This run uses the IHP SG13G2 PDK with a modified .lib file. The gates' delay, capacitance and power values were changed, so the results differ from those of the original IHP SG13G2. The other PDK files (.lef, .gds, wire RC) are unchanged.

**config.mk**
```make
export PLATFORM = ihp-sg13g2
export DESIGN_NAME = px_ram_sp_ctrl_flat
export DESIGN_NICKNAME = d
export VERILOG_FILES = /design/src/rtl/px_ram_sp_ctrl_if.sv /design/src/rtl/px_ram_sp_ctrl.sv /design/src/flat_wrapper.sv
export SDC_FILE = /design/constraint.sdc
export NUM_CORES = 1
export LEC_CHECK = 0
export ABC_AREA = 1
export BUFFER_PORTS_ARGS = -buffer_cell sg13g2_buf_2
export CORE_ASPECT_RATIO = 1.2
export CORE_MARGIN = 24
export CORE_UTILIZATION = 53
export CTS_CLUSTER_SIZE = 5
export DETAILED_ROUTE_END_ITERATION = 12
export LIB_FILES = /design/modified/sg13g2_stdcell_typ_1p20V_25C.lib
export PLACE_DENSITY = 0.94
export SYNTH_ARGS = -nofsm -noshare
export SYNTH_HDL_FRONTEND = slang
export SYNTH_SLANG_ARGS = --single-unit
```
**constraint.sdc**
```tcl
create_clock -name clk -period 0.8 [get_ports clk]
set_input_delay 0.16 -clock clk [delete_from_list [all_inputs] [get_ports clk]]
set_output_delay 0.16 -clock clk [all_outputs]
set_load 0.01 [all_outputs]
```
**src/rtl/px_ram_sp_ctrl_if.sv**
```systemverilog
// Request/response bus between a client (master) and px_ram_sp_ctrl (slave).
interface px_ram_sp_ctrl_if #(
    parameter int DATA_WIDTH = 8,
    parameter int ADDR_WIDTH = 4
) ();
    logic                  req_valid;
    logic                  req_ready;
    logic                  req_wr;
    logic [ADDR_WIDTH-1:0] req_addr;
    logic [DATA_WIDTH-1:0] req_wdata;
    logic                  rsp_valid;
    logic                  rsp_ready;
    logic [DATA_WIDTH-1:0] rsp_rdata;

    modport master (
        output req_valid, req_wr, req_addr, req_wdata, rsp_ready,
        input  req_ready, rsp_valid, rsp_rdata
    );

    modport slave (
        input  req_valid, req_wr, req_addr, req_wdata, rsp_ready,
        output req_ready, rsp_valid, rsp_rdata
    );
endinterface

```
**src/rtl/px_ram_sp_ctrl.sv**
```systemverilog
// Single-port RAM controller: credit-limited request path, 3-entry in-order read FIFO.
// Define PX_RAM_SP_CTRL_INIT_EN to zero the whole RAM after reset before accepting requests.
module px_ram_sp_ctrl #(
    parameter int DATA_WIDTH = 8,
    parameter int ADDR_WIDTH = 4
) (
    input  logic                  clk,
    input  logic                  rst_n,
    px_ram_sp_ctrl_if.slave       bus,
    output logic                  ram_ena,
    output logic                  ram_wen,
    output logic [ADDR_WIDTH-1:0] ram_addr,
    output logic [DATA_WIDTH-1:0] ram_wdata,
    input  logic [DATA_WIDTH-1:0] ram_rdata,
    output logic                  init_done
);

    logic                  in_run;
    logic                  init_active;
    logic [ADDR_WIDTH-1:0] init_addr;

`ifdef PX_RAM_SP_CTRL_INIT_EN
    typedef enum logic [0:0] {ST_INIT, ST_RUN} state_e;

    state_e                state_q, state_d;
    logic [ADDR_WIDTH-1:0] init_cnt_q, init_cnt_d;

    always_ff @(posedge clk or negedge rst_n) begin
        if (!rst_n) begin
            state_q    <= ST_INIT;
            init_cnt_q <= '0;
        end else begin
            state_q    <= state_d;
            init_cnt_q <= init_cnt_d;
        end
    end

    always_comb begin
        state_d    = state_q;
        init_cnt_d = init_cnt_q;
        if (state_q == ST_INIT) begin
            init_cnt_d = init_cnt_q + 1'b1;
            if (init_cnt_q == '1) state_d = ST_RUN;
        end
    end

    always_comb begin
        in_run      = (state_q == ST_RUN);
        init_active = (state_q == ST_INIT);
        init_addr   = init_cnt_q;
        init_done   = in_run;
    end
`else
    always_comb begin
        in_run      = 1'b1;
        init_active = 1'b0;
        init_addr   = '0;
        init_done   = 1'b1;
    end
`endif

    logic [DATA_WIDTH-1:0] fifo_q [3];
    logic [DATA_WIDTH-1:0] fifo_d [3];
    logic [1:0]            wr_ptr_q, wr_ptr_d;
    logic [1:0]            rd_ptr_q, rd_ptr_d;
    logic [1:0]            count_q, count_d;
    logic                  pending_q, pending_d;
    logic [2:0]            used;
    logic                  accept;
    logic                  push;
    logic                  pop;

    always_ff @(posedge clk or negedge rst_n) begin
        if (!rst_n) begin
            for (int unsigned i = 0; i < 3; i++) fifo_q[i] <= '0;
            wr_ptr_q  <= '0;
            rd_ptr_q  <= '0;
            count_q   <= '0;
            pending_q <= 1'b0;
        end else begin
            fifo_q    <= fifo_d;
            wr_ptr_q  <= wr_ptr_d;
            rd_ptr_q  <= rd_ptr_d;
            count_q   <= count_d;
            pending_q <= pending_d;
        end
    end

    // Credits count buffered plus in-flight reads, so a push never meets a full FIFO.
    always_comb begin
        used          = {1'b0, count_q} + {2'b00, pending_q};
        bus.req_ready = rst_n && in_run && (used < 3'd3);
        bus.rsp_valid = rst_n && (count_q != 2'd0);
        bus.rsp_rdata = bus.rsp_valid ? fifo_q[rd_ptr_q] : '0;
        accept        = bus.req_valid && bus.req_ready;
        push          = pending_q;
        pop           = bus.rsp_valid && bus.rsp_ready;
    end

    always_comb begin
        fifo_d    = fifo_q;
        wr_ptr_d  = wr_ptr_q;
        rd_ptr_d  = rd_ptr_q;
        count_d   = count_q;
        pending_d = accept && !bus.req_wr;
        if (push) begin
            fifo_d[wr_ptr_q] = ram_rdata;
            wr_ptr_d         = (wr_ptr_q == 2'd2) ? 2'd0 : wr_ptr_q + 2'd1;
        end
        if (pop) begin
            rd_ptr_d = (rd_ptr_q == 2'd2) ? 2'd0 : rd_ptr_q + 2'd1;
        end
        case ({push, pop})
            2'b10:   count_d = count_q + 2'd1;
            2'b01:   count_d = count_q - 2'd1;
            default: count_d = count_q;
        endcase
    end

    // RAM port is combinational so the RAM samples on the acceptance edge; reset masks it.
    always_comb begin
        ram_ena   = 1'b0;
        ram_wen   = 1'b0;
        ram_addr  = '0;
        ram_wdata = '0;
        if (rst_n) begin
            if (init_active) begin
                ram_ena  = 1'b1;
                ram_wen  = 1'b1;
                ram_addr = init_addr;
            end else begin
                ram_ena   = accept;
                ram_wen   = bus.req_wr;
                ram_addr  = bus.req_addr;
                ram_wdata = bus.req_wdata;
            end
        end
    end

endmodule

```
**src/flat_wrapper.sv**
```systemverilog
// flat-port wrapper written by rule: the top's interface ports become plain ports
module px_ram_sp_ctrl_flat 
#(
    parameter int DATA_WIDTH = 8,
    parameter int ADDR_WIDTH = 4
)
  (clk, rst_n, ram_ena, ram_wen, ram_addr, ram_wdata, ram_rdata, init_done, bus_req_valid, bus_req_wr, bus_req_addr, bus_req_wdata, bus_rsp_ready, bus_req_ready, bus_rsp_valid, bus_rsp_rdata);
  px_ram_sp_ctrl_if #(.DATA_WIDTH(DATA_WIDTH), .ADDR_WIDTH(ADDR_WIDTH)) bus_i ();
  input  logic clk;
  input  logic rst_n;
  output logic ram_ena;
  output logic ram_wen;
  output logic [ADDR_WIDTH-1:0] ram_addr;
  output logic [DATA_WIDTH-1:0] ram_wdata;
  input  logic [DATA_WIDTH-1:0] ram_rdata;
  output logic init_done;
  input wire logic [$bits(bus_i.req_valid)-1:0] bus_req_valid;
  input wire logic [$bits(bus_i.req_wr)-1:0] bus_req_wr;
  input wire logic [$bits(bus_i.req_addr)-1:0] bus_req_addr;
  input wire logic [$bits(bus_i.req_wdata)-1:0] bus_req_wdata;
  input wire logic [$bits(bus_i.rsp_ready)-1:0] bus_rsp_ready;
  output wire logic [$bits(bus_i.req_ready)-1:0] bus_req_ready;
  output wire logic [$bits(bus_i.rsp_valid)-1:0] bus_rsp_valid;
  output wire logic [$bits(bus_i.rsp_rdata)-1:0] bus_rsp_rdata;
  assign bus_i.req_valid = bus_req_valid;
  assign bus_i.req_wr = bus_req_wr;
  assign bus_i.req_addr = bus_req_addr;
  assign bus_i.req_wdata = bus_req_wdata;
  assign bus_i.rsp_ready = bus_rsp_ready;
  assign bus_req_ready = bus_i.req_ready;
  assign bus_rsp_valid = bus_i.rsp_valid;
  assign bus_rsp_rdata = bus_i.rsp_rdata;
  px_ram_sp_ctrl #(.DATA_WIDTH(DATA_WIDTH), .ADDR_WIDTH(ADDR_WIDTH)) u_core (.clk(clk), .rst_n(rst_n), .bus(bus_i), .ram_ena(ram_ena), .ram_wen(ram_wen), .ram_addr(ram_addr), .ram_wdata(ram_wdata), .ram_rdata(ram_rdata), .init_done(init_done));
endmodule
```
**ihp-sg13g2_excerpts/config.mk**
```make
# Excerpt of ihp-sg13g2/config.mk
# The design's config.mk overrides what is set with ?=.
export DONT_USE_CELLS += \
sg13g2_lgcp_1 \
sg13g2_sighold \
sg13g2_slgcp_1 \
sg13g2_dfrbp_2
export MIN_ROUTING_LAYER    ?= Metal2
export MAX_ROUTING_LAYER    ?= Metal5
```
**ihp-sg13g2_excerpts/tech.lef**
```lef
# Excerpt of ihp-sg13g2/lef/sg13g2_tech.lef
LAYER Metal1
  TYPE ROUTING ;
  DIRECTION HORIZONTAL ;
  PITCH 0.42 ;
  WIDTH 0.16 ;
END Metal1
LAYER Metal2
  TYPE ROUTING ;
  DIRECTION VERTICAL ;
  PITCH 0.48 ;
  WIDTH 0.20 ;
END Metal2
LAYER Metal3
  TYPE ROUTING ;
  DIRECTION HORIZONTAL ;
  PITCH 0.42 ;
  WIDTH 0.20 ;
END Metal3
LAYER Metal4
  TYPE ROUTING ;
  DIRECTION VERTICAL ;
  PITCH 0.48 ;
  WIDTH 0.20 ;
END Metal4
LAYER Metal5
  TYPE ROUTING ;
  DIRECTION HORIZONTAL ;
  PITCH 0.42 ;
  WIDTH 0.20 ;
END Metal5
# Excerpt of ihp-sg13g2/lef/sg13g2_stdcell.lef
SITE CoreSite
  CLASS CORE ;
  SIZE 0.48 BY 3.78 ;
END CoreSite
```
**ihp-sg13g2_excerpts/setRC.tcl**
```tcl
# Excerpt of ihp-sg13g2/setRC.tcl
# kohm/um and pF/um, for estimates until the routed wires are extracted.
set_layer_rc -layer Metal2 -resistance 2.53519E-03 -capacitance 1.69121E-04
set_layer_rc -layer Metal3 -resistance 1.54329E-03 -capacitance 1.82832E-04
set_layer_rc -layer Metal4 -resistance 6.31424E-04 -capacitance 1.66454E-04
set_layer_rc -layer Metal5 -resistance 6.84051E-04 -capacitance 8.57431E-05
set_wire_rc -signal -resistance 2.07259E-03 -capacitance 1.73072E-04
set_wire_rc -clock -resistance 2.48603E-03 -capacitance 1.44812E-04
```
**ihp-sg13g2_excerpts/modified/cells.lib**
```liberty
/* modified .lib: these are not the original PDK's values */
/* Excerpt of the modified library that the flow read. It holds, for a selection of cell families,
   the type with the most instances after synthesis. It also covers part of the worst setup path
   after layout. Delay tables are given for some arcs of that path, cut to the rows and columns near
   its slews and loads. The other tables are samples, cut to their first index points. Everything
   else is left out. */
/* /design/modified/sg13g2_stdcell_typ_1p20V_25C.lib (modified) */
library (sg13g2_stdcell_typ_1p20V_25C) {
  delay_model : table_lookup;
  capacitive_load_unit (1,pf);
  leakage_power_unit : "1pW";
  time_unit : "1ns";
  voltage_unit : "1V";
  nom_voltage : 1.2;
  power_lut_template (POWER_7x7ds1) {
    variable_1 : input_transition_time;
    variable_2 : total_output_net_capacitance;
  }
  lu_table_template (TIMING_DELAY_7x7ds1) {
    variable_1 : input_net_transition;
    variable_2 : total_output_net_capacitance;
  }
  power_lut_template (passive_POWER_7x1ds1) {
    variable_1 : input_transition_time;
  }
  cell (sg13g2_and2_1) {
    area : 9.072;
    cell_leakage_power : 67.4289;
    pin (X) {
      direction : "output";
      function : "(A*B)";
      max_capacitance : 0.3;
      timing () {
        related_pin : "A";
        timing_sense : positive_unate;
        timing_type : combinational;
        cell_rise (TIMING_DELAY_7x7ds1) {
          index_1 ("0.0186, 0.0966, 0.174");
          index_2 ("0.001, 0.0234");
          values ( \
            "0.0430934, 0.0878033", \
            "0.0640167, 0.109359", \
            "0.0777472, 0.123627" \
          );
        }
      }
    }
    pin (A) {
      direction : "input";
      capacitance : 0.0030765;
    }
    pin (B) {
      direction : "input";
      capacitance : 0.00306871;
    }
  }
  cell (sg13g2_buf_8) {
    area : 23.5872;
    cell_leakage_power : 374.053;
    pin (X) {
      direction : "output";
      function : "A";
      max_capacitance : 2.4;
      timing () {
        related_pin : "A";
        timing_sense : positive_unate;
        timing_type : combinational;
        cell_rise (TIMING_DELAY_7x7ds1) {
          index_1 ("0.0186, 0.0966");
          index_2 ("0.001, 0.1872, 0.312");
          values ( \
            "0.0463724, 0.10683, 0.14324", \
            "0.0777532, 0.139187, 0.175473" \
          );
        }
      }
    }
    pin (A) {
      direction : "input";
      capacitance : 0.00788052;
    }
  }
  cell (sg13g2_dfrbpq_1) {
    area : 48.9888;
    cell_leakage_power : 255.258;
    pin (Q) {
      direction : "output";
      function : "IQ";
      max_capacitance : 0.3;
    }
    pin (CLK) {
      direction : "input";
      capacitance : 0.00252041;
      internal_power () {
        rise_power (passive_POWER_7x1ds1) {
          index_1 ("0.0186, 0.0966");
          values ( \
            "0.0156865, 0.0151379" \
          );
        }
      }
    }
    pin (D) {
      direction : "input";
      capacitance : 0.00129185;
    }
    pin (RESET_B) {
      direction : "input";
      capacitance : 0.00462886;
    }
    ff (IQ,IQN) {
      clear : "RESET_B'";
      clocked_on : "CLK";
      next_state : "D";
    }
  }
  cell (sg13g2_dfrbpq_2) {
    area : 50.8032;
    pin (Q) {
      direction : "output";
      function : "IQ";
      max_capacitance : 0.6;
      timing () {
        related_pin : "CLK";
        timing_sense : non_unate;
        timing_type : rising_edge;
        cell_rise (TIMING_DELAY_7x7ds1) {
          index_1 ("0.0186, 0.0966, 0.174");
          index_2 ("0.001, 0.0468");
          values ( \
            "0.0887639, 0.1268", \
            "0.108665, 0.146696", \
            "0.122279, 0.160302" \
          );
        }
      }
    }
    pin (CLK) {
      direction : "input";
      capacitance : 0.00252894;
    }
    pin (D) {
      direction : "input";
      capacitance : 0.00129518;
    }
    pin (RESET_B) {
      direction : "input";
      capacitance : 0.00466896;
    }
    ff (IQ,IQN) {
      clear : "RESET_B'";
      clocked_on : "CLK";
      next_state : "D";
    }
  }
  cell (sg13g2_inv_1) {
    area : 5.4432;
    cell_leakage_power : 37.1719;
    pin (Y) {
      direction : "output";
      function : "!(A)";
      max_capacitance : 0.3;
    }
    pin (A) {
      direction : "input";
      capacitance : 0.00295347;
    }
  }
  cell (sg13g2_inv_2) {
    area : 7.2576;
    pin (Y) {
      direction : "output";
      function : "!(A)";
      max_capacitance : 0.6;
      timing () {
        related_pin : "A";
        timing_sense : negative_unate;
        timing_type : combinational;
        cell_rise (TIMING_DELAY_7x7ds1) {
          index_1 ("0.0186, 0.0966");
          index_2 ("0.001, 0.0468");
          values ( \
            "0.0150207, 0.0708138", \
            "0.0282773, 0.106441" \
          );
        }
      }
    }
    pin (A) {
      direction : "input";
      capacitance : 0.00584513;
    }
  }
  cell (sg13g2_nand2_1) {
    area : 7.2576;
    cell_leakage_power : 64.9965;
    pin (Y) {
      direction : "output";
      function : "!(A*B)";
      max_capacitance : 0.3;
      timing () {
        related_pin : "A";
        timing_sense : negative_unate;
        timing_type : combinational;
        cell_fall (TIMING_DELAY_7x7ds1) {
          index_1 ("0.0186, 0.0966");
          index_2 ("0.001, 0.0234");
          values ( \
            "0.0156776, 0.0645538", \
            "0.0275242, 0.0861115" \
          );
        }
      }
      internal_power () {
        related_pin : "B";
        rise_power (POWER_7x7ds1) {
          index_1 ("0.0186, 0.0966, 0.174");
          index_2 ("0.001, 0.0234");
          values ( \
            "0.00289641, 0.00311548", \
            "0.00266989, 0.00291335", \
            "0.00284264, 0.00282178" \
          );
        }
      }
    }
    pin (A) {
      direction : "input";
      capacitance : 0.00308795;
    }
    pin (B) {
      direction : "input";
      capacitance : 0.00318659;
    }
  }
  cell (sg13g2_nand3_1) {
    area : 9.072;
    pin (Y) {
      direction : "output";
      function : "!(A*B*C)";
      max_capacitance : 0.3;
      timing () {
        related_pin : "B";
        timing_sense : negative_unate;
        timing_type : combinational;
        cell_rise (TIMING_DELAY_7x7ds1) {
          index_1 ("0.0186, 0.0966, 0.174");
          index_2 ("0.001, 0.0234");
          values ( \
            "0.0153593, 0.0484096", \
            "0.0296644, 0.07094", \
            "0.0375078, 0.0891306" \
          );
        }
      }
    }
    pin (A) {
      direction : "input";
      capacitance : 0.00308135;
    }
    pin (B) {
      direction : "input";
      capacitance : 0.00322015;
    }
    pin (C) {
      direction : "input";
      capacitance : 0.00318771;
    }
  }
  cell (sg13g2_nor2b_2) {
    area : 12.7008;
    cell_leakage_power : 186.176;
    pin (Y) {
      direction : "output";
      function : "!(A+!B_N)";
      max_capacitance : 0.6;
      timing () {
        related_pin : "B_N";
        timing_sense : positive_unate;
        timing_type : combinational;
        cell_rise (TIMING_DELAY_7x7ds1) {
          index_1 ("0.0186, 0.0966, 0.174");
          index_2 ("0.001, 0.0468, 0.078");
          values ( \
            "0.0510622, 0.139088, 0.197457", \
            "0.0757796, 0.163883, 0.222437", \
            "0.0921895, 0.180808, 0.239339" \
          );
        }
      }
    }
    pin (A) {
      direction : "input";
      capacitance : 0.00731643;
    }
    pin (B_N) {
      direction : "input";
      capacitance : 0.00345781;
    }
  }
  cell (sg13g2_o21ai_1) {
    area : 9.072;
    cell_leakage_power : 60.7872;
    pin (Y) {
      direction : "output";
      function : "!((A1+A2)*B1)";
      max_capacitance : 0.3;
      timing () {
        related_pin : "A1";
        timing_sense : negative_unate;
        timing_type : combinational;
        cell_rise (TIMING_DELAY_7x7ds1) {
          index_1 ("0.0186, 0.0966, 0.174");
          index_2 ("0.001, 0.0234");
          values ( \
            "0.0487943, 0.163248", \
            "0.0696043, 0.186903", \
            "0.0831353, 0.207148" \
          );
        }
      }
      internal_power () {
        related_pin : "B1";
        rise_power (POWER_7x7ds1) {
          index_1 ("0.0186, 0.0966");
          index_2 ("0.001, 0.0234, 0.039");
          values ( \
            "0.00155353, 0.00202463, 0.00201764", \
            "0.00141284, 0.00180812, 0.00184387" \
          );
        }
      }
    }
    pin (A1) {
      direction : "input";
      capacitance : 0.00364127;
    }
    pin (A2) {
      direction : "input";
      capacitance : 0.00360785;
    }
    pin (B1) {
      direction : "input";
      capacitance : 0.0034664;
    }
  }
  cell (sg13g2_tiehi) {
    area : 7.2576;
    cell_leakage_power : 48.1949;
    pin (L_HI) {
      direction : "output";
      function : "1";
    }
  }
}
```
The following results are with the modified .lib, not the original.
* Word-level counts from Yosys, hierarchy flattened *
Index checks and enable logic that the tools add are counted.
W data, S select, Z words.

storage, ports and cells
  bits in registers = 31
  bits of input ports = 25
  output and inout bits = 25

operators by class
  $add $sub $neg = 5
  order comparisons = 4
  eq/ne operators = 4
  multiplexer cells = 14
  bitwise logic cells = 2
  reduce and logical (&&, ||, !) cells = 9

operator list
  cell                   count
  $mux W8                5
  $bwmux W24             1
  $bmux W8 S2            1
  $demux W8 S2           1
  $add A2 B1 Y2 const B  3
  $eq A2 B2 Y1 const B   3
  $ge A3 B3 Y1 const B   2
  $logic_and A1 B1 Y1    6
  $not A2 Y3             2
  $mux W2                2
  $mux W4                1
  $pmux W2 S2            1
  $reduce_bool A2 Y1     2
  $add A2 B1 Y3          1
  $lt A3 B1 Y1 const B   1
  $lt A3 B2 Y1 const B   1
  $eq A2 B1 Y1 const B   1
  $mux W1                2
  $sub A2 B1 Y2 const B  1
  $logic_not A1 Y1       1

* Logic depth before layout (Yosys ltp) *
  depth in word-level cells = 6
  depth in mapped cells = 7

* Worst setup path before layout *
Ideal clock, no wire load.

  kind = input to output
  from = input rst_n
  to = output bus_rsp_rdata[0]
  arrival time = 0.447 ns
  data required time = 0.640 ns
  slack = 0.193 ns
  cell stages on the path = 5
  buffers on the path = 2
  path through = buf_2 -> and2_1 -> buf_2 -> nand2_1 -> inv_1

between the ends
  longest elaborated chain between the ends = 2

RTL lines
  element              line                  text
  start: declaration   flat_wrapper.sv:10    input logic rst_n;
  $logic_and A1 B1 Y1  px_ram_sp_ctrl.sv:93  bus.rsp_valid = rst_n && (count_q != 2'd0);
  via bus_rsp_valid    flat_wrapper.sv:23    output wire logic [$bits(bus_i.rsp_valid)-1:0] bus_rsp_valid;
  $mux W8              px_ram_sp_ctrl.sv:94  bus.rsp_rdata = bus.rsp_valid ? fifo_q[rd_ptr_q] : '0;
  end: declaration     flat_wrapper.sv:24    output wire logic [$bits(bus_i.rsp_rdata)-1:0] bus_rsp_rdata;

The timed path passes the listed nets, and every way through them passes these cells.

* Worst setup path after layout *
  from = register u_core.rd_ptr_q[0]
  to = output bus_rsp_rdata[3]

between the ends
  longest elaborated chain between the ends = 5

RTL lines
  element                                     line                  text
  start: declaration                          px_ram_sp_ctrl.sv:65  logic [1:0] rd_ptr_q, rd_ptr_d;
  start signal: assignment                    px_ram_sp_ctrl.sv:83  rd_ptr_q <= rd_ptr_d;
  $not A2 Y3 (implied by the code)            px_ram_sp_ctrl.sv:94
  $bmux W8 S2                                 px_ram_sp_ctrl.sv:94
  $mux W8 (implied by the code) (2 in a row)  px_ram_sp_ctrl.sv:94
  $mux W8                                     px_ram_sp_ctrl.sv:94

Every way passes these cells. The select of a mux whose other input is x is not followed.

* Cells and area after synthesis, for the excerpt's cell types *
instances and area
  cell type                     count  area of all instances (um^2)
  nand2_1                       83     602.4
  inv_1                         35     190.5
  dfrbpq_1                      31     1518.7
  o21ai_1                       26     235.9
  nand3_1                       15     136.1
  buf_8                         4      94.3
  nor2b_2                       2      25.4
  and2_1                        1      9.1
  tiehi                         1      7.3
  types not in the excerpt (8)  15     152.4
  all cells                     213    2972.0

* Slew, load and delay along the final worst setup path *
Loads are pin plus wire capacitance. Wire resistance can move a delay away from a plain table lookup.

launch
  kind = register to output
  launch clock arrival = 0.1636 ns

arc by arc
  cell type  timing arc  edge in and out  wire delay to the input (ns)  input transition (ns)  load (pF)  cell delay (ns)
  dfrbpq_2   CLK->Q      rise->rise       0.0000                        0.0275                 0.0289     0.1140
  nor2b_2    B_N->Y      rise->rise       0.0004                        0.0370                 0.0136     0.0811
  buf_8      A->X        rise->rise       0.0001                        0.0471                 0.0506     0.0733
  nand2_1    A->Y        rise->fall       0.0018                        0.0318                 0.0036     0.0236
  nand3_1    B->Y        fall->rise       0.0000                        0.0180                 0.0065     0.0234
  nand2_1    A->Y        rise->fall       0.0001                        0.0233                 0.0067     0.0290
  inv_2      A->Y        fall->rise       0.0001                        0.0255                 0.0103     0.0279
  buf_8      A->X        rise->rise       0.0001                        0.0240                 0.0167     0.0536

end of the path
  arrival time = 0.5922 ns
  data required time = 0.6400 ns
  slack = 0.0478 ns

The following results are with the modified .lib, not the original.
==> results.cfg <==
[status]
status = finished clean

[sta]
setup_viol = 0
hold_viol = 0
final_max_slew_viol_count = 0
fin_crit_ns = 0.752
drv_fanout = 0
relSlewSlack = 0.940
whs_ns = 0.0829
fin_skew_ns = 0.00291
fin_crit_sh = 0.940
tightest_slew_ns = 0.151
timing.fmax_ghz = 1.33
rsz0062_at_grt = yes

[synthesis]
synth_top_area_frac = 0.511
yosysMostFrequentCell = nand2_1
syn_area_per_cell_um2 = 14.0
synth_area_leaders = dfrbpq_1 (51%), nand2_1 (20%), o21ai_1 (7.9%), inv_1 (6.4%), nand3_1 (4.6%)
dominantRegCellSynth = dfrbpq_1
synthMuxAreaShare = 0
synth_comb_area_leader = simple AND/OR/NAND/NOR gates
netlist_area_mm2 = 0.00297
syn_nets = 238
synth_compound_area_frac = 0.0794
yosysTopAreaCell = dfrbpq_1
ys_seq_area_frac = 0.511
yosysWarnings = 1
yosys.area_share.simple = 0.285
netlist_instances = 213
ys_types = 17
synth-xor-area-share = 0
ys_ff_latch = 31
synthTopCellsByCount = nand2_1 (83), inv_1 (35), dfrbpq_1 (31)

[power_and_ir_drop]
leakagePower_nw = 96.3
ir_drop_mv = 20.9
powerDensity_mw_per_mm2 = 2130

[clock_network]
cts_buffer_depth = 2
numCtsBuffers = 9
root_buffer = buf_4
cts_sinks = 31
ctsHoldBuffers = 0
clkSlewWorstSetupHoldPaths_ns = 0.03
htree_levels = 3
cts_tree = done
clk_latency_ns = 0.16

[global_routing]
antenna_found_initial = 0
grt_pass1_wl_um = 9480
grt_max_degree = 9
gr-total-overflow = 0
grt_usage = 0.0563
first_global_vias = 1493

[worst_setup_path]
start_kind = register
slowest_stage = dfrbpq_2
worstPathArrival_ns = 0.59
slowest_delay_ns = 0.11
critical_path_buf_inv_count = 3
crit_chain = nor2b_2, buf_8, nand2_1, nand3_1, nand2_1, inv_2, buf_8
endpoint_kind = output pin
cpLargestDelayFamily = simple AND/OR/NAND/NOR gates
crit_path_max_fanout = 8
critPathRequiredTime_ns = 0.64
crit_type = register to output pin

[routing]
routed_wl_um = 6080
avgViaCountPerCell = 5.23
wire_per_inst_um = 21.8
dr.pass1.iters = 4
via_count = 1459
drtIter0Drc = 55
antenna_left = 0
drcViolationCount = 0

[hold_path]
worstHoldPathType = input port to register

[floorplan]
die_x_um = 116
start_util = 0.549
tapCellCount = 0
rows = 21
core_mm2 = 0.00541
die_area_mm2 = 0.0151
die_h_um = 130
num_io_pins = 50

[final_layout]
drive_gt1_frac = 0.269
syn_to_final_growth_pct = 21.7
n_fill_cell = 293
final_util = 0.668
layout.nets = 305
antenna_cells = 0

[place]
io_buffers = 48
place_hpwl_um = 4860
routabilityCongestion = 0.574

[run]
maxCapViolCount = 0
==> layout make-up <==
type                       count  area (um^2)  share of cell area
inverter                      35          192              0.0532
clock buffer                  10          140              0.0386
tie                            1         7.26             0.00201
multi-input combinational    135         1090               0.303
timing repair buffer          67          659               0.182
sequential                    31         1520               0.421
==> per-stage QoR <==
stage / std cells / instance area [um^2] / setup WS, ns / setup TNS, ns / total power (W)
after detailed placement: 268 / 3380 / 0.0988 / 0 / 0.00655
final: 279 / 3620 / 0.0478 / 0 / 0.00769
after global placement: 268 / 3380 / 0.118 / 0 / 0.00645
after CTS: 278 / 3540 / 0.00901 / 0 / 0.00749
after floorplan: 213 / 2970 / 0.193 / 0 / 0.00591
after global routing: 279 / 3620 / -0.0107 / -0.0480 / 0.00806
==> cells in the final DEF (no fill, tap or decap), types with 2 or more instances in the layout <==
cell,count
buf_1,12
buf_2,51
buf_4,9
buf_8,5
dfrbpq_1,28
dfrbpq_2,3
inv_1,34
nand2_1,82
nand2b_1,3
nand3_1,15
nor2b_2,2
o21ai_1,26
==> cell families (layout without fill, tap and decap cells) <==
family / count (synthesis) / after routing
buffers and inverters: 46 / 112
AND/OR/NAND/NOR: 109 / 109
flip-flops: 31 / 31
AO/OA/AOI/OAI: 26 / 26
other: 1 / 1
==> per-layer routing <==
layer | routed length [um] | track usage | share of wire
Metal4 | 277 | 0.00152 | 0.046
Metal5 | 0 | 0 | 0
Metal3 | 2610 | 0.0851 | 0.43
Metal2 | 3200 | 0.146 | 0.53
==> where the power goes <==
| group | internal (W) | switching, W |
|---|---|---|
| logic | 0.00117 | 0.000935 |
| clock network | 0.000560 | 0.000307 |
| registers | 0.00441 | 0.000306 |
==> final timing paths <==
kind,from,to,slack (ns),depth (start not counted)
worst min-delay path,bus_req_wr,u_core.pending_q$_DFF_PN0_,0.08,2
worst max-delay path,u_core.rd_ptr_q[0]$_DFFE_PN0P_,bus_rsp_rdata[3],0.05,7
worst max register to register,u_core.pending_q$_DFF_PN0_,u_core.fifo_q[14]$_DFFE_PN0P_,0.22,3
max in group asynchronous,rst_n,u_core.fifo_q[9]$_DFFE_PN0P_,0.29,4
min in group asynchronous,rst_n,u_core.count_q[1]$_DFFE_PN0P_,0.23,2
worst min register to register,u_core.fifo_q[9]$_DFFE_PN0P_,u_core.fifo_q[9]$_DFFE_PN0P_,0.15,2
==> state kept, by name, summed over array words and instances, names as in the netlist <==
name and count:
u_core.pending_q 1, u_core.wr_ptr_q 2, u_core.fifo_q 24, u_core.rd_ptr_q 2, u_core.count_q 2
==> what timing repair did <==
action,CTS,global route
resized for setup,4,10
pin swaps,0,1
setup buffers,0,1
setup endpoints to repair,8,8
(Power assumes the default switching activity.)
